===== config.mk =====
export PLATFORM = asap7
export DESIGN_NAME = lc2k_mem_arbiter
export DESIGN_NICKNAME = d
export VERILOG_FILES = /design/src/rtl/lc2k_pkg.sv /design/src/rtl/lc2k_mem_arbiter.sv
export SDC_FILE = /design/constraint.sdc
export NUM_CORES = 1
export LEC_CHECK = 0
export BUFFER_PORTS_ARGS = -buffer_cell BUFx2_ASAP7_75t_R
export CAP_MARGIN = 20
export CORE_AREA = 1 1 13.9 14.1
export CORNER = TC
export DETAILED_ROUTE_END_ITERATION = 16
export DIE_AREA = 0 0 14.9 15.1
export GPL_ROUTABILITY_DRIVEN = 0
export GPL_TIMING_DRIVEN = 1
export PLACE_DENSITY = 0.67
export SLEW_MARGIN = 20
export SYNTH_ARGS = -nofsm -noshare
export SYNTH_HDL_FRONTEND = slang
export SYNTH_SLANG_ARGS = --single-unit
export TNS_END_PERCENT = 50

===== constraint.sdc =====
# times in ps, capacitances in fF
create_clock -name i_clock -period 290 [get_ports i_clock]
set_clock_uncertainty 15 [all_clocks]
set_input_delay 14.5 -clock i_clock [delete_from_list [all_inputs] [get_ports i_clock]]
set_output_delay 14.5 -clock i_clock [all_outputs]
set_load 1 [all_outputs]

===== src/rtl/lc2k_pkg.sv =====
// lc2k_pkg: shared LC2K constants, arbiter state and owner encodings
package lc2k_pkg;
  localparam int WORD_W = 32;
  localparam logic [2:0] OP_ADD  = 3'd0;
  localparam logic [2:0] OP_NOR  = 3'd1;
  localparam logic [2:0] OP_LW   = 3'd2;
  localparam logic [2:0] OP_SW   = 3'd3;
  localparam logic [2:0] OP_BEQ  = 3'd4;
  localparam logic [2:0] OP_JALR = 3'd5;
  localparam logic [2:0] OP_HALT = 3'd6;
  localparam logic [2:0] OP_NOOP = 3'd7;
  typedef enum logic [1:0] {
    ST_IDLE = 2'd0,
    ST_BUSY = 2'd1,
    ST_RESP = 2'd2
  } arb_state_e;
  typedef enum logic [1:0] {
    OWN_NONE = 2'b00,
    OWN_IF   = 2'b01,
    OWN_DM   = 2'b10
  } owner_e;
endpackage


===== src/rtl/lc2k_mem_arbiter.sv =====
// lc2k_mem_arbiter: shares one variable-latency word memory between fetch and data access
module lc2k_mem_arbiter
  import lc2k_pkg::*;
#(
  parameter int ADDR_W         = 16,
  parameter int DATA_W         = WORD_W,
  parameter int STARVE_LIMIT   = 3,
  parameter int TIMEOUT_CYCLES = 64
) (
  input  logic              i_clock,
  input  logic              i_reset,
  input  logic              i_if_req,
  input  logic [ADDR_W-1:0] i_if_addr,
  output logic              o_if_ack,
  output logic [DATA_W-1:0] o_if_rdata,
  input  logic              i_dm_req,
  input  logic              i_dm_we,
  input  logic [ADDR_W-1:0] i_dm_addr,
  input  logic [DATA_W-1:0] i_dm_wdata,
  output logic              o_dm_ack,
  output logic [DATA_W-1:0] o_dm_rdata,
  output logic              o_mem_req,
  output logic              o_mem_we,
  output logic [ADDR_W-1:0] o_mem_addr,
  output logic [DATA_W-1:0] o_mem_wdata,
  input  logic              i_mem_ack,
  input  logic [DATA_W-1:0] i_mem_rdata,
  output logic [1:0]        o_owner,
  output logic              o_busy,
  output logic              o_timeout_err
);
  localparam int SW = $clog2(STARVE_LIMIT + 1);
  localparam int WW = $clog2(TIMEOUT_CYCLES + 2);
  arb_state_e        r_state;
  owner_e            r_owner;
  logic [SW-1:0]     r_starve;
  logic [WW-1:0]     r_wait;
  logic              r_we;
  logic [ADDR_W-1:0] r_addr;
  logic [DATA_W-1:0] r_wdata;
  logic [DATA_W-1:0] r_rdata;
  logic              r_terr;
  logic              w_starved;
  logic              w_pick_if;
  logic              w_tmo;
  assign w_starved = 32'(r_starve) == STARVE_LIMIT;
  assign w_pick_if = i_if_req && (!i_dm_req || w_starved);
  // abort on the last allowed busy cycle so mem_req stays high exactly TIMEOUT_CYCLES cycles
  assign w_tmo     = TIMEOUT_CYCLES != 0 && 32'(r_wait) == TIMEOUT_CYCLES - 1;
  always_ff @(posedge i_clock) begin
    if (i_reset) begin
      r_state  <= ST_IDLE;
      r_owner  <= OWN_NONE;
      r_starve <= '0;
      r_wait   <= '0;
      r_we     <= 1'b0;
      r_addr   <= '0;
      r_wdata  <= '0;
      r_rdata  <= '0;
      r_terr   <= 1'b0;
    end else begin
      case (r_state)
        ST_IDLE: if (i_if_req || i_dm_req) begin
          r_state  <= ST_BUSY;
          r_owner  <= w_pick_if ? OWN_IF : OWN_DM;
          r_we     <= !w_pick_if && i_dm_we;
          r_addr   <= w_pick_if ? i_if_addr : i_dm_addr;
          r_wdata  <= w_pick_if ? '0 : i_dm_wdata;
          r_wait   <= '0;
          r_starve <= w_pick_if ? '0 : i_if_req ? r_starve + 1'b1 : r_starve;
        end
        ST_BUSY: if (i_mem_ack) begin
          r_state <= ST_RESP;
          r_rdata <= r_we ? '0 : i_mem_rdata;
        end else if (w_tmo) begin
          r_state <= ST_RESP;
          r_rdata <= '0;
          r_terr  <= 1'b1;
        end else begin
          r_wait <= r_wait + 1'b1;
        end
        default: begin
          r_state <= ST_IDLE;
          r_owner <= OWN_NONE;
          r_wait  <= '0;
        end
      endcase
    end
  end
  assign o_mem_req     = r_state == ST_BUSY;
  assign o_busy        = r_state != ST_IDLE;
  assign o_if_ack      = r_state == ST_RESP && r_owner == OWN_IF;
  assign o_dm_ack      = r_state == ST_RESP && r_owner == OWN_DM;
  assign o_if_rdata    = o_if_ack ? r_rdata : '0;
  assign o_dm_rdata    = o_dm_ack ? r_rdata : '0;
  assign o_mem_we      = r_we;
  assign o_mem_addr    = r_addr;
  assign o_mem_wdata   = r_wdata;
  assign o_owner       = r_owner;
  assign o_timeout_err = r_terr;
endmodule


* Yosys cells after proc, flatten, opt, wreduce, memory -nomap -nowiden
Cells that the tools add are included.
Widths: inputs -> output; s select.
** Word-level totals
- Word-level logic and storage cells :: 62
- Output and inout port bits :: 120
- Flip-flop bits (word level) :: 95
- Input bits :: 102
** Operators by class
- Eq/ne operators :: 10
- Bitwise gates (word level) :: 2
- Reductions and logical operators :: 19
- Add/subtract/negate cells :: 2
- Muxes and demuxes :: 20
** Operators with widths (number)
- $mux 32 :: 6
- $mux 7 :: 3
- $mux 16 :: 1
- $mux 2 :: 7
- $pmux 7 s2 :: 1
- $reduce_and 3->1 :: 3
- $pmux 2 s2 :: 2
- $reduce_and 2->1 :: 4
- $add 7x1->7 const B :: 1
- $eq 7x6->1 const B :: 1
- $eq 2x2->1 const B :: 3
- $ne 2x2->1 const B :: 3
- $reduce_bool 2->1 :: 3
- $eq 2x1->1 const B :: 2
- $logic_and 1x1->1 :: 4
- $ne 3x1->1 const B :: 1
- $add 2x1->2 const B :: 1
- $logic_not 1->1 :: 2
- $logic_not 2->1 :: 1
- $logic_or 1x1->1 :: 2
- $not 1->1 :: 2

* Longest topological paths before layout
Gate-level depths: netlist of run 1.
- Depth in word-level cells :: 6
- Mapped depth :: 7
- Depth with buffers taken out :: 5

* Least setup slack after synthesis of run 1
OpenSTA, ideal clock, no wires.
- Path type :: register to register
- Start :: reg r_wait[0]
- End :: reg r_rdata[0]
- Cell stages (with the launch flop) :: 7
- Data arrival time :: 249.5 ps
- Buffers on the path :: 1
- Data required time :: 269.2 ps
- Setup slack :: 19.8 ps
- Cells stage by stage :: DFFHQNx1 > OR4x1 > OR4x1 > NAND2x1 > AOI21x1 > BUFx6f > AO22x2
** Between the ends
- Word-level cells in the longest chain between the ends :: 3
** RTL lines
- from (decl) :: RTL line lc2k_mem_arbiter.sv:37 : logic [WW-1:0] r_wait;
- from (signal assigned) :: RTL line lc2k_mem_arbiter.sv:80 : r_wait <= r_wait + 1'b1;
- $eq 7x6->1 :: RTL line lc2k_mem_arbiter.sv:49 : assign w_tmo = TIMEOUT_CYCLES != 0 && 32'(r_wait) == TIMEOUT_CYCLES - 1;
- $reduce_bool 2->1 (no source line)
- $reduce_and 2->1 (no source line)
- to (signal assigned) :: RTL line lc2k_mem_arbiter.sv:74 : r_rdata <= r_we ? '0 : i_mem_rdata;
- to (decl) :: RTL line lc2k_mem_arbiter.sv:41 : logic [DATA_W-1:0] r_rdata;
No other way between the ends.
A chain may end at the register's enable or synchronous reset.

* Worst setup path in the final report of run 1
- Start :: reg r_state[0]
- End :: out o_dm_rdata[21]
** Between the ends
- Word-level cells in the longest chain between the ends :: 3
** RTL lines
- from (decl) :: RTL line lc2k_mem_arbiter.sv:34 : arb_state_e r_state;
- from (signal assigned) :: RTL line lc2k_mem_arbiter.sv:52 : r_state <= ST_IDLE;
- from (signal assigned) :: RTL line lc2k_mem_arbiter.sv:64 : r_state <= ST_BUSY;
- from (signal assigned) :: RTL line lc2k_mem_arbiter.sv:73 : r_state <= ST_RESP;
- $eq 2x2->1 :: RTL line lc2k_mem_arbiter.sv:93 : assign o_dm_ack = r_state == ST_RESP && r_owner == OWN_DM;
- $logic_and 1x1->1 :: RTL line lc2k_mem_arbiter.sv:93
- $mux 32 :: RTL line lc2k_mem_arbiter.sv:95 : assign o_dm_rdata = o_dm_ack ? r_rdata : '0;
- to (decl) :: RTL line lc2k_mem_arbiter.sv:21 : output logic [DATA_W-1:0] o_dm_rdata,
No other way between the ends.

==> results of run 1 <==
[cells in the mapped netlist, drive strengths merged, types with 3 or more instances]
master  number  share of area, %
DFFHQN      95                43
INV        100               6.7
BUF         35               4.3
AO32         4              0.72
AO22        48                10
OA211        4              0.72
AND3         9               1.2
AO21        40               5.4
OR4          5              0.79
OR2          4              0.54
AND2        36               4.9
NOR2       116                16
NAND2        3              0.40
OA21        24               3.8
[timing repair]
action / in CTS / in global routing
gates cloned: 6 / 0
setup buffers: 4 / 0
setup endpoints to repair: 66 / 103
gates resized for setup: 78 / 30
hold endpoints to repair: 93 / 77
pin swaps: 1 / 7
hold buffers: 172 / 131
[logic make-up after synthesis]
family	count (synthesis)	synth area share (%)
AO/OA/AOI/OAI	123	21.6
buffers and inverters	135	11.0
flip-flops	95	42.7
AND/OR/NAND/NOR	180	24.6
[layout make-up]
cell class                 count  area [um^2]
timing repair buffer         549         42.7
clock buffer                  11         1.11
sequential                    95         27.7
tap                           96         2.80
fill                         739         55.7
clock inverter                 4        0.379
inverter                     100         4.43
multi-input combinational    303         31.7
[registers in the layout, indices dropped and copies added, names as in the netlist]
signal,count
o_mem_wdata,32
r_rdata,32
o_mem_addr,16
r_wait,7
o_owner,2
r_starve,2
r_state,2
o_mem_we,1
o_timeout_err,1
[through the flow]
| stage | setup TNS (ps) | area, um^2 | hold slack [ps] |
|---|---|---|---|
| floorplan | 0 | 64.9 | 6.12 |
| global placement | 0 | 82.8 | 22.9 |
| detailed placement | 0 | 82.8 | 23.0 |
| CTS | -722 | 99.6 | -30.5 |
| global route | -1751 | 111 | 0.808 |
| finish | -927 | 111 | 4.32 |
[layer usage]
metal / share of wire (%) / wire [um] / up-vias
M1: - / - / 2732
M2: 35 / 721 / 3513
M3: 50 / 1030 / 460
M4: 10 / 213 / 106
M5: 4.8 / 98 / 0
M6: 0 / 0 / 0
M7: 0 / 0 / -
[power breakdown]
group	switching, mW	leakage, nW	total (mW)	internal [mW]
registers	0.0215	21.1	0.438	0.416
logic	0.0914	85.2	0.227	0.136
clock network	0.134	1.74	0.208	0.0739
[critical path: cells and delay by family (launching register included)]
kind	cells	cell delay [ps]
flops	1	61
simple gates	2	83
buf+inv	3	70
[cells in the final DEF (no fill, tap or decap), types with 3 or more instances in the layout]
| cell | instances |
|---|---|
| BUFx2 | 477 |
| INVx1 | 97 |
| DFFHQNx1 | 95 |
| NOR2x1 | 87 |
| BUFx3 | 59 |
| AO21x1 | 40 |
| AND2x2 | 36 |
| AO22x2 | 30 |
| NOR2x2 | 29 |
| OA21x2 | 24 |
| AO22x1 | 18 |
| AND3x1 | 9 |
| BUFx4 | 9 |
| BUFx12f | 6 |
| BUFx6f | 6 |
| OR4x1 | 4 |
| OR2x2 | 4 |
| OA211x2 | 4 |
| AO32x1 | 4 |
| NAND2x1 | 3 |
| INVx5 | 3 |
[worst max-delay path by stage]
stage / startpoint / endpoint / slack, ps / cells past startpoint
2_1_floorplan: r_wait[0] / r_rdata[0] / 20 / 6
3_3_place_gp: r_wait[1] / r_rdata[2] / 13 / 6
3_5_place_dp: r_wait[1] / r_rdata[9] / 7 / 6
4_1_cts: r_state[0] / o_dm_rdata[10] / -18 / 5
5_1_grt: r_state[0] / o_dm_rdata[21] / -35 / 5
6_report: r_state[0] / o_dm_rdata[21] / -23 / 5
==> flow_metrics.py, run 1 <==
metrics = {
    "sta": {
        "min_period_over_period_pct": 108,
        "setup_viol": 67,
        "rsz0062_at_grt": "true",
        "fmax_mhz": 3190,
        "min_period_ps": 313,
        "maxSlewViolCount": 0,
        "finalHoldViolations": 0,
        "tightest_slew_ps": 81.8,
        "max_slew_margin_pct": 74.4,
        "setup_ws_ps": -23.1,
    },
    "clock_network": {
        "clockRootBuffer": "BUFx4",
        "cts-buffers-inserted": 9,
        "insertion_delay_ps": 66,
        "cts_buffer_depth": 2,
        "h-tree-depth": 3,
        "cts.sinks": 95,
        "cts_tree": "done",
        "clk_pin_slew_ps": 29,
    },
    "cells_and_area": {
        "instances_no_fill": 1158,
        "final_layout_size_suffix_gt1_share_pct": 65.4,
        "fin_util_pct": 66.6,
        "final_nets": 1160,
        "diodes": 0,
        "synthToLayoutAreaGrowth_pct": 70.9,
    },
    "hold_path": {
        "min_path_cells": 4,
        "min_to": "r_starve[1]",
        "min_from": "i_if_req",
        "min_path_type": "primary input to flop",
    },
    "global_routing": {
        "grtUsageTotal_pct": 9.62,
        "grt_pass1_vias": 6034,
        "m2_usage_pct": 20.5,
        "grt_pass1_wl_um": 2820,
        "grt_max_degree": 41,
        "grt_use_m4_pct": 4.02,
        "top_usage_layer": "M2",
        "grt.overflow.total": 0,
        "grt_util_m3_pct": 18.9,
    },
    "power": {
        "leakagePower_nw": 108,
        "powerDensity_nw_per_um2": 7870,
        "total_power_mw": 0.873,
        "peakVddDrop_v": 0.00256,
    },
    "setup_path": {
        "r2r_start": "r_state[1]",
        "worstSetupEndpointType": "output pin",
        "worstPathMaxFanout": 8,
        "cp-start-kind": "flop",
        "crit_slowest_cell": "OR4x2",
        "r2r_cells": 8,
        "slowest_delay_ps": 68,
        "critPathKind": "flop to output pin",
        "r2r_end": "o_mem_wdata[21]",
        "crit_chain": "INVx2 > OR4x2 > BUFx6f > NOR2x1 > BUFx3",
        "cp.required_ps": 261,
        "rrSetupSlack_ps": -3,
        "cp.arrival_ps": 284,
    },
    "synthesis": {
        "synth_ff_type": "DFFHQNx1",
        "yosys_register_bits": 95,
        "yosysWarnings": 1,
        "synthCells": 533,
        "async_flop_share_pct": 0,
        "synth_fp_nets": 635,
        "synth_area_um2": 64.9,
        "avgSynthCellArea_um2": 0.122,
        "ys_seq_area_share_pct": 42.7,
        "synth_cell_type_count": 23,
    },
    "floorplanning": {
        "start_util_pct": 38.9,
        "die_x_um": 14.9,
        "fp.dieH_um": 15.1,
        "die_area_um2": 225,
        "pin_count": 222,
        "rows": 48,
        "coreArea_um2": 167,
    },
    "place": {
        "pre_cts_ws_ps": 7.13,
        "dp_hpwl_um": 1160,
        "io_buffer_count": 221,
        "dp.cells": 831,
    },
    "outcome": {
        "status": "finished with violations",
        "violations": "setup timing",
    },
    "route": {
        "drt-initial-drc-count": 140,
        "drtAntennaViolNets": 0,
        "drc_errors": 0,
        "vias": 6811,
        "wl_um": 2060,
        "dr.pass1.iters": 4,
        "viasPerCell": 5.88,
        "routedWlPerCell_um": 1.78,
    },
    "flow_run": {
        "maxCapViolCount": 0,
    },
}
Power figures use the tool's default switching activity.
==> run 2, diff against run 1 <==
- CORE_AREA: 1 1 13.9 14.1 -> 2.5 2.5 17.9 13.5
- DIE_AREA: 0 0 14.9 15.1 -> 0 0 20.4 16
- SETUP_SLACK_MARGIN: not set -> 10.0
==> flow_metrics.py, run 2 (synthesis results as in run 1) <==
metrics = {
    "outcome": {
        "status": "finished with violations",
        "violations": "setup timing",
    },
    "clock_network": {
        "cts.sinks": 95,
        "clockRootBuffer": "BUFx4",
        "cts-buffers-inserted": 9,
        "clk_pin_slew_ps": 30,
        "insertion_delay_ps": 66,
        "cts_buffer_depth": 2,
        "h-tree-depth": 3,
        "cts_tree": "done",
    },
    "cells_and_area": {
        "diodes": 0,
        "regArea_um2": 27.7,
        "final_nets": 1148,
        "instances_no_fill": 1131,
        "synthToLayoutAreaGrowth_pct": 66.8,
        "layout_commonest_cell": "BUFx2",
        "final_layout_size_suffix_gt1_share_pct": 62.7,
        "multi_input_area_um2": 30.2,
        "fin_util_pct": 65.3,
        "fillers": 774,
        "final_cell_mix": "BUFx2 (476), NOR2x1 (113), INVx1 (97)",
        "design_area_um2": 108,
    },
    "route": {
        "dr_wl_m3_um": 1060,
        "wl_um": 2320,
        "viasPerCell": 5.88,
        "drc_errors": 0,
        "drt-m2-wl_um": 783,
        "route.m4.wl_um": 361,
        "vias": 6649,
        "drt-initial-drc-count": 102,
        "routedWlPerCell_um": 2.05,
        "drtAntennaViolNets": 0,
        "dr.pass1.iters": 4,
    },
    "power": {
        "powerDensity_nw_per_um2": 8660,
        "peakVddDrop_v": 0.00479,
        "leakagePower_nw": 105,
    },
    "place": {
        "dp_hpwl_um": 1540,
        "dp.cells": 818,
        "pre_cts_ws_ps": 19.7,
        "place_area_um2": 82.7,
        "io_buffer_count": 221,
    },
    "sta": {
        "fin_tns_setup_ps": -871,
        "min_period_over_period_pct": 106,
        "maxSlewViolCount": 0,
        "rsz0062_at_grt": "true",
        "min_period_ps": 307,
        "fmax_mhz": 3250,
        "finalHoldViolations": 0,
        "setup_viol": 66,
        "max_slew_margin_pct": 69.1,
        "tightest_slew_ps": 99.0,
        "setup_ws_ps": -17.4,
    },
    "setup_path": {
        "critPathKind": "flop to output pin",
        "crit_path_start": "r_state[1]",
        "worstSetupEndpointType": "output pin",
        "crit_chain": "BUFx3 > OR4x1 > BUFx6f > NOR2x1 > BUFx2",
        "slowest_delay_ps": 58,
        "worstPathMaxFanout": 16,
        "r2r_start": "r_state[0]",
        "cp.arrival_ps": 278,
        "crit_family": "buffers and inverters",
        "crit_slowest_cell": "DFFHQNx1",
        "cp-start-kind": "flop",
        "crit_buf_inv": 3,
        "cp.required_ps": 261,
    },
    "global_routing": {
        "grt_max_degree": 41,
        "grt_pass1_vias": 5945,
        "grtUsageTotal_pct": 7.44,
        "grt.overflow.total": 0,
        "grt_pass1_wl_um": 3130,
    },
    "floorplanning": {
        "pin_count": 222,
        "die_x_um": 20.4,
        "fp.dieH_um": 16,
        "die_area_um2": 326,
        "coreArea_um2": 166,
        "rows": 40,
        "start_util_pct": 39.2,
    },
    "hold_path": {
        "min_path_type": "primary input to flop",
        "min_from": "i_dm_wdata[25]",
    },
    "flow_run": {
        "maxCapViolCount": 0,
    },
}
run 2: cell count changes in the layout (fill, tap and decap cells not counted), sizes merged:
cell	change
INV	-1
BUF	-10
run 2: stage by stage:
step                hold WS [ps]  power [mW]
finish                      2.01       0.937
global route              -0.268       0.962
CTS                        -30.3       0.908
detailed placement          23.1       0.606
global placement            22.9       0.603
floorplan                   6.12       0.551
run 2: path summary, 6_finish.rpt:
path,depth (start not counted),to,slack [ps]
min reg2reg,2,o_timeout_err,53
max reg2reg,7,o_mem_wdata[1],14
min,5,o_mem_wdata[25],2
max,5,o_if_rdata[31],-17
run 2: report_power, final:
part	internal, mW	switching [mW]	total [mW]
clock	0.133	0.139	0.272
combinational	0.137	0.0931	0.230
sequential	0.416	0.0191	0.435
total	0.685	0.251	0.937
run 2: final cells by class:
type / count / area share, %
Timing Repair Buffer: 537 / 38.2
Multi-Input combinational cell: 303 / 27.9
Clock inverter: 3 / 0.310
Tap cell: 80 / 2.16
Sequential cell: 95 / 25.6
Clock buffer: 13 / 1.74
Inverter: 100 / 4.08
run 2: tightest hold or removal path: cells and delay by family:
kind            cells  cell delay, ps
buf+inv             3              50
simple gates        1              18
compound gates      1              19
run 2: what timing repair did:
item                                   4_1_cts  5_1_grt
endpoints found under the hold margin       93       80
pin swaps                                    2        9
resized for setup                           53        6
hold buffers                               169      119
cloned                                       5        0
setup endpoints to repair                   66      106
setup buffers                                4        0
run 2: per-layer routing:
metal | vias to the layer above | share of wire (%) | global-route usage (%)
M1 | 2709 | - | -
M2 | 3354 | 34 | 14.3
M3 | 472 | 46 | 13.5
M4 | 114 | 16 | 6.46
M5 | 0 | 4.9 | 2.46
M6 | 0 | 0 | 0
M7 | - | 0 | 0
==> run 3, diff against run 2 <==
- CORE_AREA: 2.5 2.5 17.9 13.5 -> 2.5 2.5 12.3 19.7
- CTS_CLUSTER_SIZE: not set -> 25
- DIE_AREA: 0 0 20.4 16 -> 0 0 14.8 22.2
- SKIP_LAST_GASP: not set -> 1
==> flow_metrics.py, run 3 (synthesis results as in run 1) <==
metrics = {
    "outcome": {
        "status": "finished with violations",
        "violations": "setup timing",
    },
    "sta": {
        "rsz0062_at_grt": "true",
        "tightest_slew_ps": 77.9,
        "maxSlewViolCount": 0,
        "setup_viol": 67,
        "min_period_ps": 309,
        "fin_tns_setup_ps": -1018,
        "fmax_mhz": 3230,
        "max_slew_margin_pct": 75.6,
        "setup_ws_ps": -19.1,
        "finalHoldViolations": 0,
        "min_period_over_period_pct": 107,
    },
    "route": {
        "viasPerCell": 5.74,
        "route.m4.wl_um": 275,
        "dr.pass1.iters": 4,
        "drc_errors": 0,
        "drt-m2-wl_um": 718,
        "drtAntennaViolNets": 0,
        "routedWlPerCell_um": 2.03,
        "dr_wl_m3_um": 1160,
        "vias": 6667,
        "drt-initial-drc-count": 73,
        "wl_um": 2360,
    },
    "cells_and_area": {
        "final_layout_size_suffix_gt1_share_pct": 62.0,
        "diodes": 0,
        "final_cell_mix": "BUFx2 (481), NOR2x1 (113), INVx1 (99)",
        "design_area_um2": 108,
        "layout_commonest_cell": "BUFx2",
        "synthToLayoutAreaGrowth_pct": 65.8,
        "final_nets": 1136,
    },
    "power": {
        "combPwrFrac_pct": 25.0,
        "leakagePower_nw": 102,
        "total_power_mw": 0.897,
        "pwr-share-seq_pct": 48.5,
        "p_sw_mw": 0.235,
        "pwr-share-clk_pct": 26.5,
        "peakVddDrop_v": 0.00477,
        "internal_power_mw": 0.662,
        "switching_share_pct": 26.2,
        "powerDensity_nw_per_um2": 8340,
    },
    "global_routing": {
        "grt_max_degree": 35,
        "grt_pass1_wl_um": 3090,
        "grt_pass1_vias": 6077,
        "grtUsageTotal_pct": 7.44,
        "grt.overflow.total": 0,
    },
    "setup_path": {
        "cp-start-kind": "flop",
        "crit_chain": "INVx1 > OR4x2 > BUFx6f > NOR2x1 > BUFx3",
        "r2r_end": "o_mem_wdata[15]",
        "crit_family": "simple AND/OR/NAND/NOR gates",
        "rrSetupSlack_ps": -4,
        "worstPathMaxFanout": 8,
        "slowest_delay_ps": 64,
        "critPathKind": "flop to output pin",
        "cp.arrival_ps": 280,
        "cp.required_ps": 261,
        "r2r_start": "r_state[0]",
        "crit_buf_inv": 3,
        "crit_slowest_cell": "OR4x2",
        "r2r_cells": 9,
        "worstSetupEndpointType": "output pin",
    },
    "place": {
        "dp_hpwl_um": 1590,
        "io_buffer_count": 221,
        "pre_cts_ws_ps": 19.7,
        "place_area_um2": 83.6,
    },
    "hold_path": {
        "min_path_cells": 5,
        "min_from": "i_mem_rdata[18]",
        "min_to": "r_rdata[18]",
        "min_path_type": "primary input to flop",
    },
    "flow_run": {
        "maxCapViolCount": 0,
    },
    "clock_network": {
        "cts_buffer_depth": 2,
        "insertion_delay_ps": 66,
        "cts-buffers-inserted": 9,
        "clk_pin_slew_ps": 28,
        "cts.sinks": 95,
        "cts_tree": "done",
        "h-tree-depth": 3,
        "clockRootBuffer": "BUFx4",
    },
    "floorplanning": {
        "fp.dieH_um": 22.2,
        "rows": 62,
        "die_x_um": 14.8,
        "coreArea_um2": 163,
        "pin_count": 222,
        "die_area_um2": 329,
        "start_util_pct": 39.9,
    },
}
run 3: cell type report:
| cell class | count | area (um^2) |
|---|---|---|
| fill | 761 | 55.1 |
| inverter | 100 | 4.39 |
| clock inverter | 1 | 0.0729 |
| tap | 124 | 3.62 |
| timing repair buffer | 525 | 39.8 |
| multi-input combinational | 303 | 30.2 |
| clock buffer | 14 | 1.76 |
| sequential | 95 | 27.7 |
run 3: how the worst max path moves through the flow:
stage	from	endpoint	slack, ps	cells after the start
final	r_state[0]	o_dm_rdata[18]	-19	5
after global routing	r_state[0]	o_dm_rdata[18]	-29	5
after CTS	r_state[1]	o_if_rdata[19]	-15	5
after detailed placement	r_state[0]	r_rdata[9]	20	5
after global placement	r_wait[1]	r_rdata[6]	25	6
after floorplan	r_wait[0]	r_rdata[0]	20	6
run 3: power by group through the flow:
stage	registers [mW]	clock network, mW	logic [mW]
floorplan	0.450	0	0.101
global placement	0.451	0	0.151
detailed placement	0.451	0	0.153
CTS	0.434	0.243	0.198
global route	0.436	0.252	0.235
finish	0.435	0.238	0.224
run 3: stage by stage:
stage	hold WS, ps	std cells	util (%)
floorplan	6.12	533	-
global placement	23.0	858	51.4
detailed placement	23.1	858	51.4
CTS	-28.0	1053	60.7
global route	-0.707	1162	66.1
finish	2.78	1162	66.1
run 3: timing repair:
action | CTS | global route
gates cloned | 0 | 6
pin swaps | 0 | 2
hold buffers | 178 | 101
setup buffers | 2 | 2
endpoints found under the setup margin | 66 | 92
resized for setup | 4 | 38
endpoints found under the hold margin | 92 | 61
run 3: layer usage:
metal | part of all wire (%) | vias up | global-route usage (%)
M5 | 8.6 | 0 | 4.04
M4 | 12 | 122 | 4.08
M7 | 0 | - | 0
M6 | 0 | 0 | 0
M1 | - | 2684 | -
M3 | 49 | 430 | 15.7
M2 | 30 | 3431 | 12.4
run 3: worst min-delay path, cell delays in order:
cell,delay [ps]
BUFx2,15
BUFx2,18
BUFx2,17
BUFx2,17
AO22x2,18
